==> src/rtl/mux_pkg.sv <==
// Shared definitions for the 8-channel round-robin collector and its arbiter.
// The lock state type is used only when MUX_PKT_LOCK_EN is defined.
package mux_pkg;

    localparam int unsigned NUM_CH = 8;
    localparam int unsigned CH_W   = 3;

    typedef enum logic {
        ARB,
        LOCKED
    } lock_state_t;

    // Returns {found, index}. The search starts at ptr and wraps modulo NUM_CH.
    function automatic logic [CH_W:0] rr_pick(
        input logic [NUM_CH-1:0] req,
        input logic [CH_W-1:0]   ptr
    );
        logic            found;
        logic [CH_W-1:0] pick;
        logic [CH_W-1:0] cand;
        found = 1'b0;
        pick  = '0;
        for (int unsigned k = 0; k < NUM_CH; k++) begin
            cand = ptr + CH_W'(k);
            if (!found && req[cand]) begin
                found = 1'b1;
                pick  = cand;
            end
        end
        return {found, pick};
    endfunction

endpackage

==> src/rtl/rr_arbiter_8.sv <==
// Combinational 8-way rotating-priority arbiter.
// It produces a one-hot grant plus the encoded index of the winning requester.
module rr_arbiter_8
    import mux_pkg::*;
(
    input  logic [NUM_CH-1:0] req,
    input  logic [CH_W-1:0]   ptr,
    input  logic              en,
    output logic [NUM_CH-1:0] grant,
    output logic [CH_W-1:0]   idx
);

    logic [CH_W:0] pick;

    always_comb begin
        pick  = rr_pick(req, ptr);
        idx   = pick[CH_W-1:0];
        grant = '0;
        if (en && pick[CH_W]) begin
            grant[idx] = 1'b1;
        end
    end

endmodule

==> src/rtl/rr_mux_8_to_1.sv <==
// Eight-channel round-robin collector that feeds one registered output stream tagged with its channel index.
// Defining MUX_PKT_LOCK_EN holds the grant on one channel until that channel's in_last word has transferred.
module rr_mux_8_to_1
    import mux_pkg::*;
#(
    parameter int unsigned WIDTH = 8
)(
    input  logic                    clk,
    input  logic                    rst,
    input  logic [NUM_CH*WIDTH-1:0] in_data,
    input  logic [NUM_CH-1:0]       in_valid,
    input  logic [NUM_CH-1:0]       in_last,
    output logic [NUM_CH-1:0]       in_ready,
    output logic [WIDTH-1:0]        out_data,
    output logic [CH_W-1:0]         out_sel,
    output logic                    out_last,
    output logic                    out_valid,
    input  logic                    out_ready
);

    logic [CH_W-1:0]   ptr;
    logic [CH_W-1:0]   search_ptr;
    logic [NUM_CH-1:0] req;
    logic [NUM_CH-1:0] grant;
    logic [CH_W-1:0]   gidx;
    logic              load;
    logic              xfer;
    logic              adv_ptr;
    logic [WIDTH-1:0]  gdata;
    logic              glast;

    assign load     = !out_valid || out_ready;
    assign in_ready = grant;
    assign xfer     = |grant;
    assign gdata    = in_data[gidx*WIDTH +: WIDTH];
    assign glast    = in_last[gidx];

`ifdef MUX_PKT_LOCK_EN
    lock_state_t       state, state_d;
    logic [CH_W-1:0]   lock_ch, lock_ch_d;
    logic [NUM_CH-1:0] lock_mask;

    // The request mask depends only on the registered state, which keeps the grant path acyclic.
    always_comb begin
        lock_mask          = '0;
        lock_mask[lock_ch] = 1'b1;
        req                = in_valid;
        search_ptr         = ptr;
        if (state == LOCKED) begin
            req        = in_valid & lock_mask;
            search_ptr = lock_ch;
        end
    end

    always_comb begin
        state_d   = state;
        lock_ch_d = lock_ch;
        adv_ptr   = 1'b0;
        case (state)
            ARB: begin
                if (xfer) begin
                    if (glast) begin
                        adv_ptr = 1'b1;
                    end else begin
                        state_d   = LOCKED;
                        lock_ch_d = gidx;
                    end
                end
            end
            LOCKED: begin
                if (xfer && glast) begin
                    state_d = ARB;
                    adv_ptr = 1'b1;
                end
            end
            default: state_d = ARB;
        endcase
    end

    always_ff @(posedge clk or posedge rst) begin
        if (rst) begin
            state   <= ARB;
            lock_ch <= '0;
        end else begin
            state   <= state_d;
            lock_ch <= lock_ch_d;
        end
    end
`else
    assign req        = in_valid;
    assign search_ptr = ptr;
    assign adv_ptr    = xfer;
`endif

    // Holding enable low during reset keeps any handshake from completing in that cycle.
    rr_arbiter_8 u_arb (
        .req   (req),
        .ptr   (search_ptr),
        .en    (load && !rst),
        .grant (grant),
        .idx   (gidx)
    );

    always_ff @(posedge clk or posedge rst) begin
        if (rst) begin
            out_valid <= 1'b0;
            out_data  <= '0;
            out_sel   <= '0;
            out_last  <= 1'b0;
        end else if (xfer) begin
            out_valid <= 1'b1;
            out_data  <= gdata;
            out_sel   <= gidx;
            out_last  <= glast;
        end else if (load) begin
            out_valid <= 1'b0;
        end
    end

    always_ff @(posedge clk or posedge rst) begin
        if (rst) begin
            ptr <= '0;
        end else if (adv_ptr) begin
            ptr <= gidx + CH_W'(1);
        end
    end

endmodule

==> config.mk <==
export PLATFORM = asap7
export DESIGN_NAME = rr_mux_8_to_1
export DESIGN_NICKNAME = d
export VERILOG_FILES = /design/src/rtl/mux_pkg.sv /design/src/rtl/rr_arbiter_8.sv /design/src/rtl/rr_mux_8_to_1.sv
export SDC_FILE = /design/constraint.sdc
export NUM_CORES = 1
export LEC_CHECK = 0
export ABC_AREA = 1
export BUFFER_PORTS_ARGS = -buffer_cell BUFx2_ASAP7_75t_R
export CORE_MARGIN = 1.2
export CORE_UTILIZATION = 46
export CORNER = BC
export CTS_CLUSTER_SIZE = 20
export DETAILED_ROUTE_END_ITERATION = 8
export HOLD_SLACK_MARGIN = 15.0
export PLACE_DENSITY = 0.84
export REMOVE_ABC_BUFFERS = 1
export SETUP_SLACK_MARGIN = 20.0
export SYNTH_ARGS = -nofsm -noshare
export SYNTH_HDL_FRONTEND = slang
export SYNTH_SLANG_ARGS = --single-unit
==> constraint.sdc <==
# times in ps, capacitances in fF
create_clock -name clk -period 852 [get_ports clk]
set_clock_uncertainty 20 [all_clocks]
set_input_delay 85.2 -clock clk [delete_from_list [all_inputs] [get_ports clk]]
set_output_delay 85.2 -clock clk [all_outputs]
set_load 2 [all_outputs]
==> results of run 1 <==
## stage by stage
stage                     utilization  worst slack [ps]
after global routing           0.5443             161.5
after detailed placement       0.5407             225.5
after global placement         0.5407             241.5
after CTS                      0.5443             187.1
after floorplan                     -             286.0
final                          0.5443             181.1
## how the worst max path moves through the flow
stage,from,to,slack (ps),cells past startpoint
after floorplan,ptr[0],in_ready[4],286,17
after global placement,ptr[0],in_ready[4],242,18
after detailed placement,ptr[0],in_ready[4],225,18
after CTS,ptr[0],in_ready[4],187,18
after global routing,ptr[0],in_ready[4],162,18
final,ptr[0],in_ready[4],181,18
## cell usage in the layout (no fill, tap or decap), types with 3 or more instances in the layout
cell / synthesis / final
BUFx2: 7 / 106
OAI21x1: 77 / 77
AOI21x1: 60 / 60
NAND3x1: 48 / 48
NAND2x1: 42 / 42
INVx1: 36 / 36
NOR2x1: 31 / 31
DFFASRHQNx1: 16 / 16
TIEHIx1: 1 / 16
NOR2x2: 13 / 13
INVx2: 8 / 8
NAND2x2: 8 / 8
AND2x2: 7 / 7
AO21x1: 7 / 7
OA21x2: 6 / 6
AND3x1: 6 / 6
XOR2x2: 4 / 4
NAND3x2: 4 / 4
NOR3x1: 4 / 4
NOR3x2: 3 / 3
## sequential cells by signal, summed over array words and instances (netlist names)
register and cells:
out_data 8, out_sel 3, ptr 3, out_last 1, out_valid 1
## layout make-up
| class | count | area, sq um |
|---|---|---|
| tap | 76 | 2.216 |
| multi-input combinational | 329 | 40.01 |
| sequential | 16 | 6.065 |
| inverter | 46 | 2.216 |
| fill | 546 | 49.48 |
| clock buffer | 4 | 0.3937 |
| timing repair buffer | 103 | 7.509 |
| tie | 16 | 0.6998 |
## routing by layer
layer / vias to the layer above / share of wire / track usage
M1: 1571 / - / -
M2: 2188 / 0.33 / 0.1721
M3: 262 / 0.49 / 0.1702
M4: 62 / 0.12 / 0.03581
M5: 0 / 0.060 / 0.02759
M6: 0 / 0 / 0
M7: - / 0 / 0
## cells by family after synthesis
| group | after synthesis | synth area share |
|---|---|---|
| and+or+nand+nor | 171 | 0.4106 |
| other | 1 | 0.0008357 |
| buffers and inverters | 73 | 0.1189 |
| xor gates and xnor gates | 6 | 0.01838 |
| DFF | 16 | 0.1159 |
| AOI/OAI and AO/OA | 152 | 0.3354 |
## critical path, stage by stage (launching register included)
cell	delay, ps
DFFASRHQNx1	145
INVx5	46
NOR2x1	24
NOR2x1	17
NAND2x1	13
AND2x4	18
NOR2x2	9
NOR2x2	16
INVx2	15
NOR2x1	16
AOI21x1	13
NOR2x2	11
NOR2x2	10
NAND2x2	60
NOR2x2	28
INVx2	20
NOR2x1	14
AND2x2	20
BUFx2	16
==> impl_metrics.env, run 1 <==
export IMPL_slew_viol_final=0
export IMPL_whs_path_depth=2
export IMPL_yosys_area_top_type="OAI21x1"
export IMPL_start_kind="flop"
export IMPL_yosysWarnings=1
export IMPL_vias=4083
export IMPL_report_final_setup_viol=0
export IMPL_grt_pass1_wl_mm=1.873
export IMPL_critPathArrivalTime_ps=566
export IMPL_cts_tree="done"
export IMPL_clk_path_buf_depth=2
export IMPL_boundaryPins=104
export IMPL_rr_worst_depth=18
export IMPL_fmax_ghz=1.491
export IMPL_final_cell_area_sq_um=59.11
export IMPL_die_w_um=13.07
export IMPL_required_ps=747
export IMPL_rsz0062_at_grt="false"
export IMPL_end_kind="output port"
export IMPL_cts_root_buf="BUFx2"
export IMPL_seq_area_frac_synth=0.1159
export IMPL_clk_latency_ps=33
export IMPL_clk_pin_slew_ps=24
export IMPL_syn_area_sq_um=52.34
export IMPL_drv_cap=0
export IMPL_finalCriticalPeriod_ps=670.9
export IMPL_placed_cells=586
export IMPL_r2r_end="ptr[1]"
export IMPL_yosysUniqueCellTypes=32
export IMPL_synth_most_common_cell="OAI21x1"
export IMPL_finalHoldViolCount=0
export IMPL_syn_avg_cell_area_sq_um=0.1249
export IMPL_hpwl_um=951.7
export IMPL_first_iter_violations=81
export IMPL_diodes=0
export IMPL_final_cells=590
export IMPL_wl_m2_um=383
export IMPL_syn_to_final_growth_pct=12.93
export IMPL_wl_m4_um=135
export IMPL_htree_levels=1
export IMPL_ys_top_cells_by_count="OAI21x1, AOI21x1, NAND3x1, NAND2x1, INVx1"
export IMPL_synth_area_top_cells="OAI21x1, NAND3x1, AOI21x1"
export IMPL_status="finished, final reports clean"
export IMPL_r2r_start="ptr[0]"
export IMPL_ys_dominant_reg_cell="DFFASRHQNx1"
export IMPL_tightest_slew_ps=256.6
export IMPL_vias_per_cell=6.920
export IMPL_numCtsBuffers=3
export IMPL_placed_cell_area_sq_um=58.71
export IMPL_path_class="flop to output port"
export IMPL_place_gp_congestion=0.5983
export IMPL_cts_hold_buf=0
export IMPL_synth_top_cell_area_share=0.1716
export IMPL_hold_ws_ps=29.90
export IMPL_hold_class="flop to flop"
export IMPL_grt_overflow=0
export IMPL_async_flop_share=1.000
export IMPL_portBuffers=103
export IMPL_die_area_sq_um=170.7
export IMPL_route_detailed_drc=0
export IMPL_hp_start="out_sel[1]"
export IMPL_num_rows=38
export IMPL_finalCritPeriodShare=0.7875
export IMPL_first_global_vias=4027
export IMPL_wl_per_cell_um=1.963
export IMPL_postCtsSetupRepairBufs=0
export IMPL_setup_tns_ps=0
export IMPL_grt_max_degree=38
export IMPL_coreArea_sq_um=108.6
export IMPL_synthCells=419
export IMPL_crit_path_max_fanout=37
export IMPL_wl_m3_um=569
export IMPL_first_pass_iters=3
export IMPL_min_to="out_sel[1]"
export IMPL_reg2reg_slack_ps=303
export IMPL_cts_resized=0
export IMPL_die_h_um=13.07
export IMPL_numClockSinks=16
export IMPL_routed_wl_mm=1.158
export IMPL_postRouteAntennaNets=0
export IMPL_start_util=0.4820
export IMPL_grtUsageTotal=0.08341
export IMPL_relSlewSlack=0.1982
export IMPL_nets=598
export IMPL_drive_gt1_frac=0.3288
export IMPL_ys_seq_elements=16
Power of run 1 is left out: the tool's default activity adds up to more than one toggle a clock period on the data nets, which glitch-free logic cannot reach.
==> inputs of run 2 (changes only) <==
==> constraint.sdc (replaced) <==
# times in ps, capacitances in fF
create_clock -name clk -period 650 [get_ports clk]
set_clock_uncertainty 20 [all_clocks]
set_input_delay 65 -clock clk [delete_from_list [all_inputs] [get_ports clk]]
set_output_delay 65 -clock clk [all_outputs]
set_load 2 [all_outputs]
==> run 2 against run 1 <==
Against the previous run: sequential share of layout area is essentially flat; final cell count grew 0.34%; utilization grew 0.081 points; routed wire length shrank 1.0%; via count shrank 1.1%; sequential cell count is the same.
==> impl_metrics.env, run 2 (synthesized netlist as in run 1, its figures left out) <==
export IMPL_rr_worst_depth=15
export IMPL_path_delay_family="simple AND/OR/NAND/NOR gates"
export IMPL_placed_cell_area_sq_um=58.98
export IMPL_finalHoldViolCount=0
export IMPL_postCtsSetupRepairBufs=0
export IMPL_slew_viol_final=0
export IMPL_gr_usage_m2=0.1750
export IMPL_hpwl_um=950.3
export IMPL_die_w_um=13.07
export IMPL_tightest_slew_ps=213.7
export IMPL_start_util=0.4820
export IMPL_required_ps=565
export IMPL_hp_start="out_sel[0]"
export IMPL_start_kind="flop"
export IMPL_hold_ws_ps=28.12
export IMPL_first_iter_violations=71
export IMPL_numCtsBuffers=3
export IMPL_cp_depth=13
export IMPL_largest_reg_flops=8
export IMPL_min_to="out_sel[0]"
export IMPL_regMostFlops="out_data"
export IMPL_finalCriticalPeriod_ps=559.3
export IMPL_most_common_layout_cells="BUFx2, OAI21x1, AOI21x1"
export IMPL_route_detailed_drc=0
export IMPL_critPathArrivalTime_ps=474
export IMPL_finalCritPeriodShare=0.8604
export IMPL_use_m4=0.03889
export IMPL_top_usage_layer="M2"
export IMPL_fmax_ghz=1.788
export IMPL_final_cell_area_sq_um=59.19
export IMPL_coreArea_sq_um=108.6
export IMPL_place_gp_congestion=0.6057
export IMPL_drive_gt1_frac=0.3314
export IMPL_groute_layer_m3_usage=0.1680
export IMPL_relSlewSlack=0.3322
export IMPL_path_buf_inv=3
export IMPL_slowest_delay_ps=78
export IMPL_end_kind="output port"
export IMPL_grt_overflow=0
export IMPL_report_final_setup_viol=0
export IMPL_cts_tree="done"
export IMPL_syn_to_final_growth_pct=13.09
export IMPL_grt_pass1_wl_mm=1.882
export IMPL_crit_slowest_cell="DFFASRHQNx1"
export IMPL_grt_max_degree=37
export IMPL_clk_latency_ps=32
export IMPL_vias_per_cell=6.824
export IMPL_first_global_vias=4067
export IMPL_grtUsageTotal=0.08415
export IMPL_postRouteAntennaNets=0
export IMPL_cts_root_buf="BUFx2"
export IMPL_final_common_cell="BUFx2"
export IMPL_clk_path_buf_depth=2
export IMPL_r2r_end="out_data[1]"
export IMPL_numClockSinks=16
export IMPL_cts_hold_buf=0
export IMPL_vias=4040
export IMPL_wl_per_cell_um=1.936
export IMPL_drv_cap=0
export IMPL_first_pass_iters=4
export IMPL_nFillCells=541
export IMPL_crit_path_max_fanout=22
export IMPL_boundaryPins=104
export IMPL_nets=601
export IMPL_htree_levels=1
export IMPL_setup_tns_ps=0
export IMPL_largestRegisters="out_data (8), out_sel (3), ptr (3)"
export IMPL_cts_resized=0
export IMPL_num_rows=38
export IMPL_reg2reg_slack_ps=168
export IMPL_status="finished, final reports clean"
export IMPL_die_h_um=13.07
export IMPL_die_area_sq_um=170.7
export IMPL_routed_wl_mm=1.146
export IMPL_clk_pin_slew_ps=19
export IMPL_r2r_start="ptr[0]"
export IMPL_portBuffers=103
export IMPL_utilization=0.5451
export IMPL_hold_class="flop to flop"
export IMPL_whs_path_depth=2
export IMPL_path_class="flop to output port"
export IMPL_diodes=0
export IMPL_rsz0062_at_grt="false"
export IMPL_path_cells="BUFx3 -> XOR2x2 -> OAI21x1 -> AND3x2 -> NOR2x1 -> INVx3 -> NOR2x2 -> NAND2x2 -> OA21x2 -> NAND2x2 -> NOR2x2 -> AND2x2 -> BUFx2"
-- run 2: changes by cell type in the layout (fill, tap and decap cells not counted), sizes merged --
cell  change
BUF       +2
-- run 2: area by class of cell --
cell class / count / area (sq um) / share of cell area
multi-input cells: 329 / 40.01 / 0.6759
repair buffers: 106 / 7.771 / 0.1313
flip-flops and latches: 16 / 6.065 / 0.1025
inverters: 46 / 2.216 / 0.03744
well taps: 76 / 2.216 / 0.03744
tie cells: 16 / 0.6998 / 0.01182
clock buffers: 3 / 0.2187 / 0.003695
-- run 2: stage by stage --
step | instances | worst slack [ps]
after floorplan | 407 | 104.2
after global placement | 589 | 140.9
after detailed placement | 589 | 135.9
after CTS | 592 | 98.23
after global routing | 592 | 77.06
final | 592 | 90.73
-- run 2: routing by layer --
layer / vias to the layer above / wire (um)
M7: - / 0
M6: 0 / 0
M5: 0 / 65
M4: 73 / 139
M3: 256 / 558
M2: 2135 / 382
M1: 1576 / -
-- run 2: worst max path at each step --
stage                 from     endpoint  slack [ps]
CTS                 ptr[0]  in_ready[6]          98
global placement    ptr[0]  in_ready[6]         141
global route        ptr[0]  in_ready[6]          77
finish              ptr[0]  in_ready[6]          91
detailed placement  ptr[0]  in_ready[6]         136
floorplan           ptr[0]  in_ready[4]         104
-- run 2: worst register-to-register path, delay by kind of cell, from the launching register on --
kind / cells / stage delay, ps
DFF: 1 / 78
and+or+nand+nor: 8 / 202
buffers and inverters: 2 / 61
AOI/OAI and AO/OA: 4 / 58
xor gates and xnor gates: 1 / 52
Power of run 2 is left out for the same reason.
==> inputs of run 3 (changes only) <==
--- a/config.mk
+++ b/config.mk
@@ -13,9 +13,10 @@
 export CTS_CLUSTER_SIZE = 20
 export DETAILED_ROUTE_END_ITERATION = 8
 export HOLD_SLACK_MARGIN = 15.0
-export PLACE_DENSITY = 0.84
+export PLACE_DENSITY_LB_ADDON = 0.05
 export REMOVE_ABC_BUFFERS = 1
 export SETUP_SLACK_MARGIN = 20.0
+export SLEW_MARGIN = 20
 export SYNTH_ARGS = -nofsm -noshare
 export SYNTH_HDL_FRONTEND = slang
 export SYNTH_SLANG_ARGS = --single-unit
==> run 3 against run 2 <==
Against the previous run: via count decreased by 1.9%; global-route usage is 0.20 points higher; register-to-register slack improved by 3 ps; sequential share of layout area is essentially flat; critical endpoint unchanged.
==> impl_metrics.env, run 3 (synthesized netlist as in run 1, its figures left out) <==
export IMPL_portBuffers=103
export IMPL_die_w_um=13.07
export IMPL_most_common_layout_cells="BUFx2, OAI21x1, AOI21x1"
export IMPL_htree_levels=1
export IMPL_first_global_vias=3951
export IMPL_vias=3965
export IMPL_cp_startpoint="ptr[0]"
export IMPL_start_kind="flop"
export IMPL_vias_per_cell=6.686
export IMPL_finalHoldViolCount=0
export IMPL_nets=602
export IMPL_groute_layer_m3_usage=0.1628
export IMPL_required_ps=565
export IMPL_largest_reg_flops=8
export IMPL_slew_viol_final=0
export IMPL_drv_cap=0
export IMPL_die_h_um=13.07
export IMPL_regMostFlops="out_data"
export IMPL_coreArea_sq_um=108.6
export IMPL_path_class="flop to output port"
export IMPL_start_util=0.4820
export IMPL_status="finished, final reports clean"
export IMPL_finalCritPeriodShare=0.8471
export IMPL_die_area_sq_um=170.7
export IMPL_numCtsBuffers=3
export IMPL_syn_to_final_growth_pct=13.26
export IMPL_clk_latency_ps=32
export IMPL_drive_gt1_frac=0.3327
export IMPL_reg2reg_slack_ps=170
export IMPL_grtUsageTotal=0.08610
export IMPL_postCtsSetupRepairBufs=0
export IMPL_relSlewSlack=0.3692
export IMPL_report_final_setup_viol=0
export IMPL_grt_pass1_wl_mm=1.888
export IMPL_rsz0062_at_grt="false"
export IMPL_cts_resized=0
export IMPL_critPathArrivalTime_ps=466
export IMPL_grt_overflow=0
export IMPL_crit_path_max_fanout=23
export IMPL_hold_class="flop to flop"
export IMPL_diodes=0
export IMPL_use_m4=0.02774
export IMPL_route_detailed_drc=0
export IMPL_tightest_slew_ps=201.9
export IMPL_clk_path_buf_depth=2
export IMPL_grt_max_degree=37
export IMPL_final_common_cell="BUFx2"
export IMPL_nFillCells=616
export IMPL_first_pass_iters=2
export IMPL_fmax_ghz=1.816
export IMPL_end_kind="output port"
export IMPL_first_iter_violations=55
export IMPL_top_usage_layer="M2"
export IMPL_routed_wl_mm=1.185
export IMPL_gr_usage_m2=0.2013
export IMPL_cts_root_buf="BUFx2"
export IMPL_cts_hold_buf=0
export IMPL_num_rows=38
export IMPL_wl_per_cell_um=1.998
export IMPL_hpwl_um=936.7
export IMPL_clk_pin_slew_ps=21
export IMPL_numClockSinks=16
export IMPL_place_gp_congestion=0.5713
export IMPL_cts_tree="done"
export IMPL_largestRegisters="out_data (8), out_sel (3), ptr (3)"
export IMPL_setup_tns_ps=0
export IMPL_hp_start="out_sel[2]"
export IMPL_r2r_start="ptr[0]"
export IMPL_finalCriticalPeriod_ps=550.6
export IMPL_postRouteAntennaNets=0
export IMPL_boundaryPins=104
[run 3: cell type report]
type                    count  area, sq um  area share
repair buffers            107        7.859      0.1326
tie cells                  16       0.6998     0.01181
multi-input cells         329        40.01      0.6749
inverters                  46        2.216     0.03738
well taps                  76        2.216     0.03738
clock buffers               3       0.2187    0.003689
flip-flops and latches     16        6.065      0.1023
[run 3: path summary, 6_finish.rpt]
check,endpoint,depth (start not counted)
min reg2reg,out_sel[2],2
max in group asynchronous,ptr[2],2
max reg2reg,out_last,15
min in group asynchronous,out_sel[0],2
max,in_ready[6],14
min,out_sel[2],2
[run 3: critical path, stage by stage, from the launching register on]
cell and delay (ps):
DFFASRHQNx1 70, BUFx3 43, XOR2x2 53, OAI21x1 18, AOI21x1 14, NOR2x2 15, NOR3x2 14, NAND3x2 14
NOR2x2 14, NAND2x2 11, OA21x2 20, NAND2x2 38, NOR2x2 50, AND2x2 29, BUFx2 15
[run 3: stage by stage]
| step | area [sq um] | hold slack (ps) | util | setup WS [ps] | instances |
|---|---|---|---|---|---|
| floorplan | 48.99 | 32.18 | - | 104.2 | 407 |
| global placement | 59.06 | 28.27 | 0.5439 | 141.3 | 590 |
| detailed placement | 59.06 | 28.37 | 0.5439 | 138.0 | 590 |
| CTS | 59.28 | 28.52 | 0.5459 | 98.92 | 593 |
| global route | 59.28 | 28.91 | 0.5459 | 80.43 | 593 |
| finish | 59.28 | 28.33 | 0.5459 | 99.41 | 593 |
[run 3: per-layer routing]
metal	share of wire	vias up	routed length, um
M2	0.41	2118	483
M4	0.073	66	87
M6	0	0	0
M5	0.057	2	68
M1	-	1579	-
M7	0	-	0
M3	0.46	200	544
Power of run 3 is left out for the same reason.
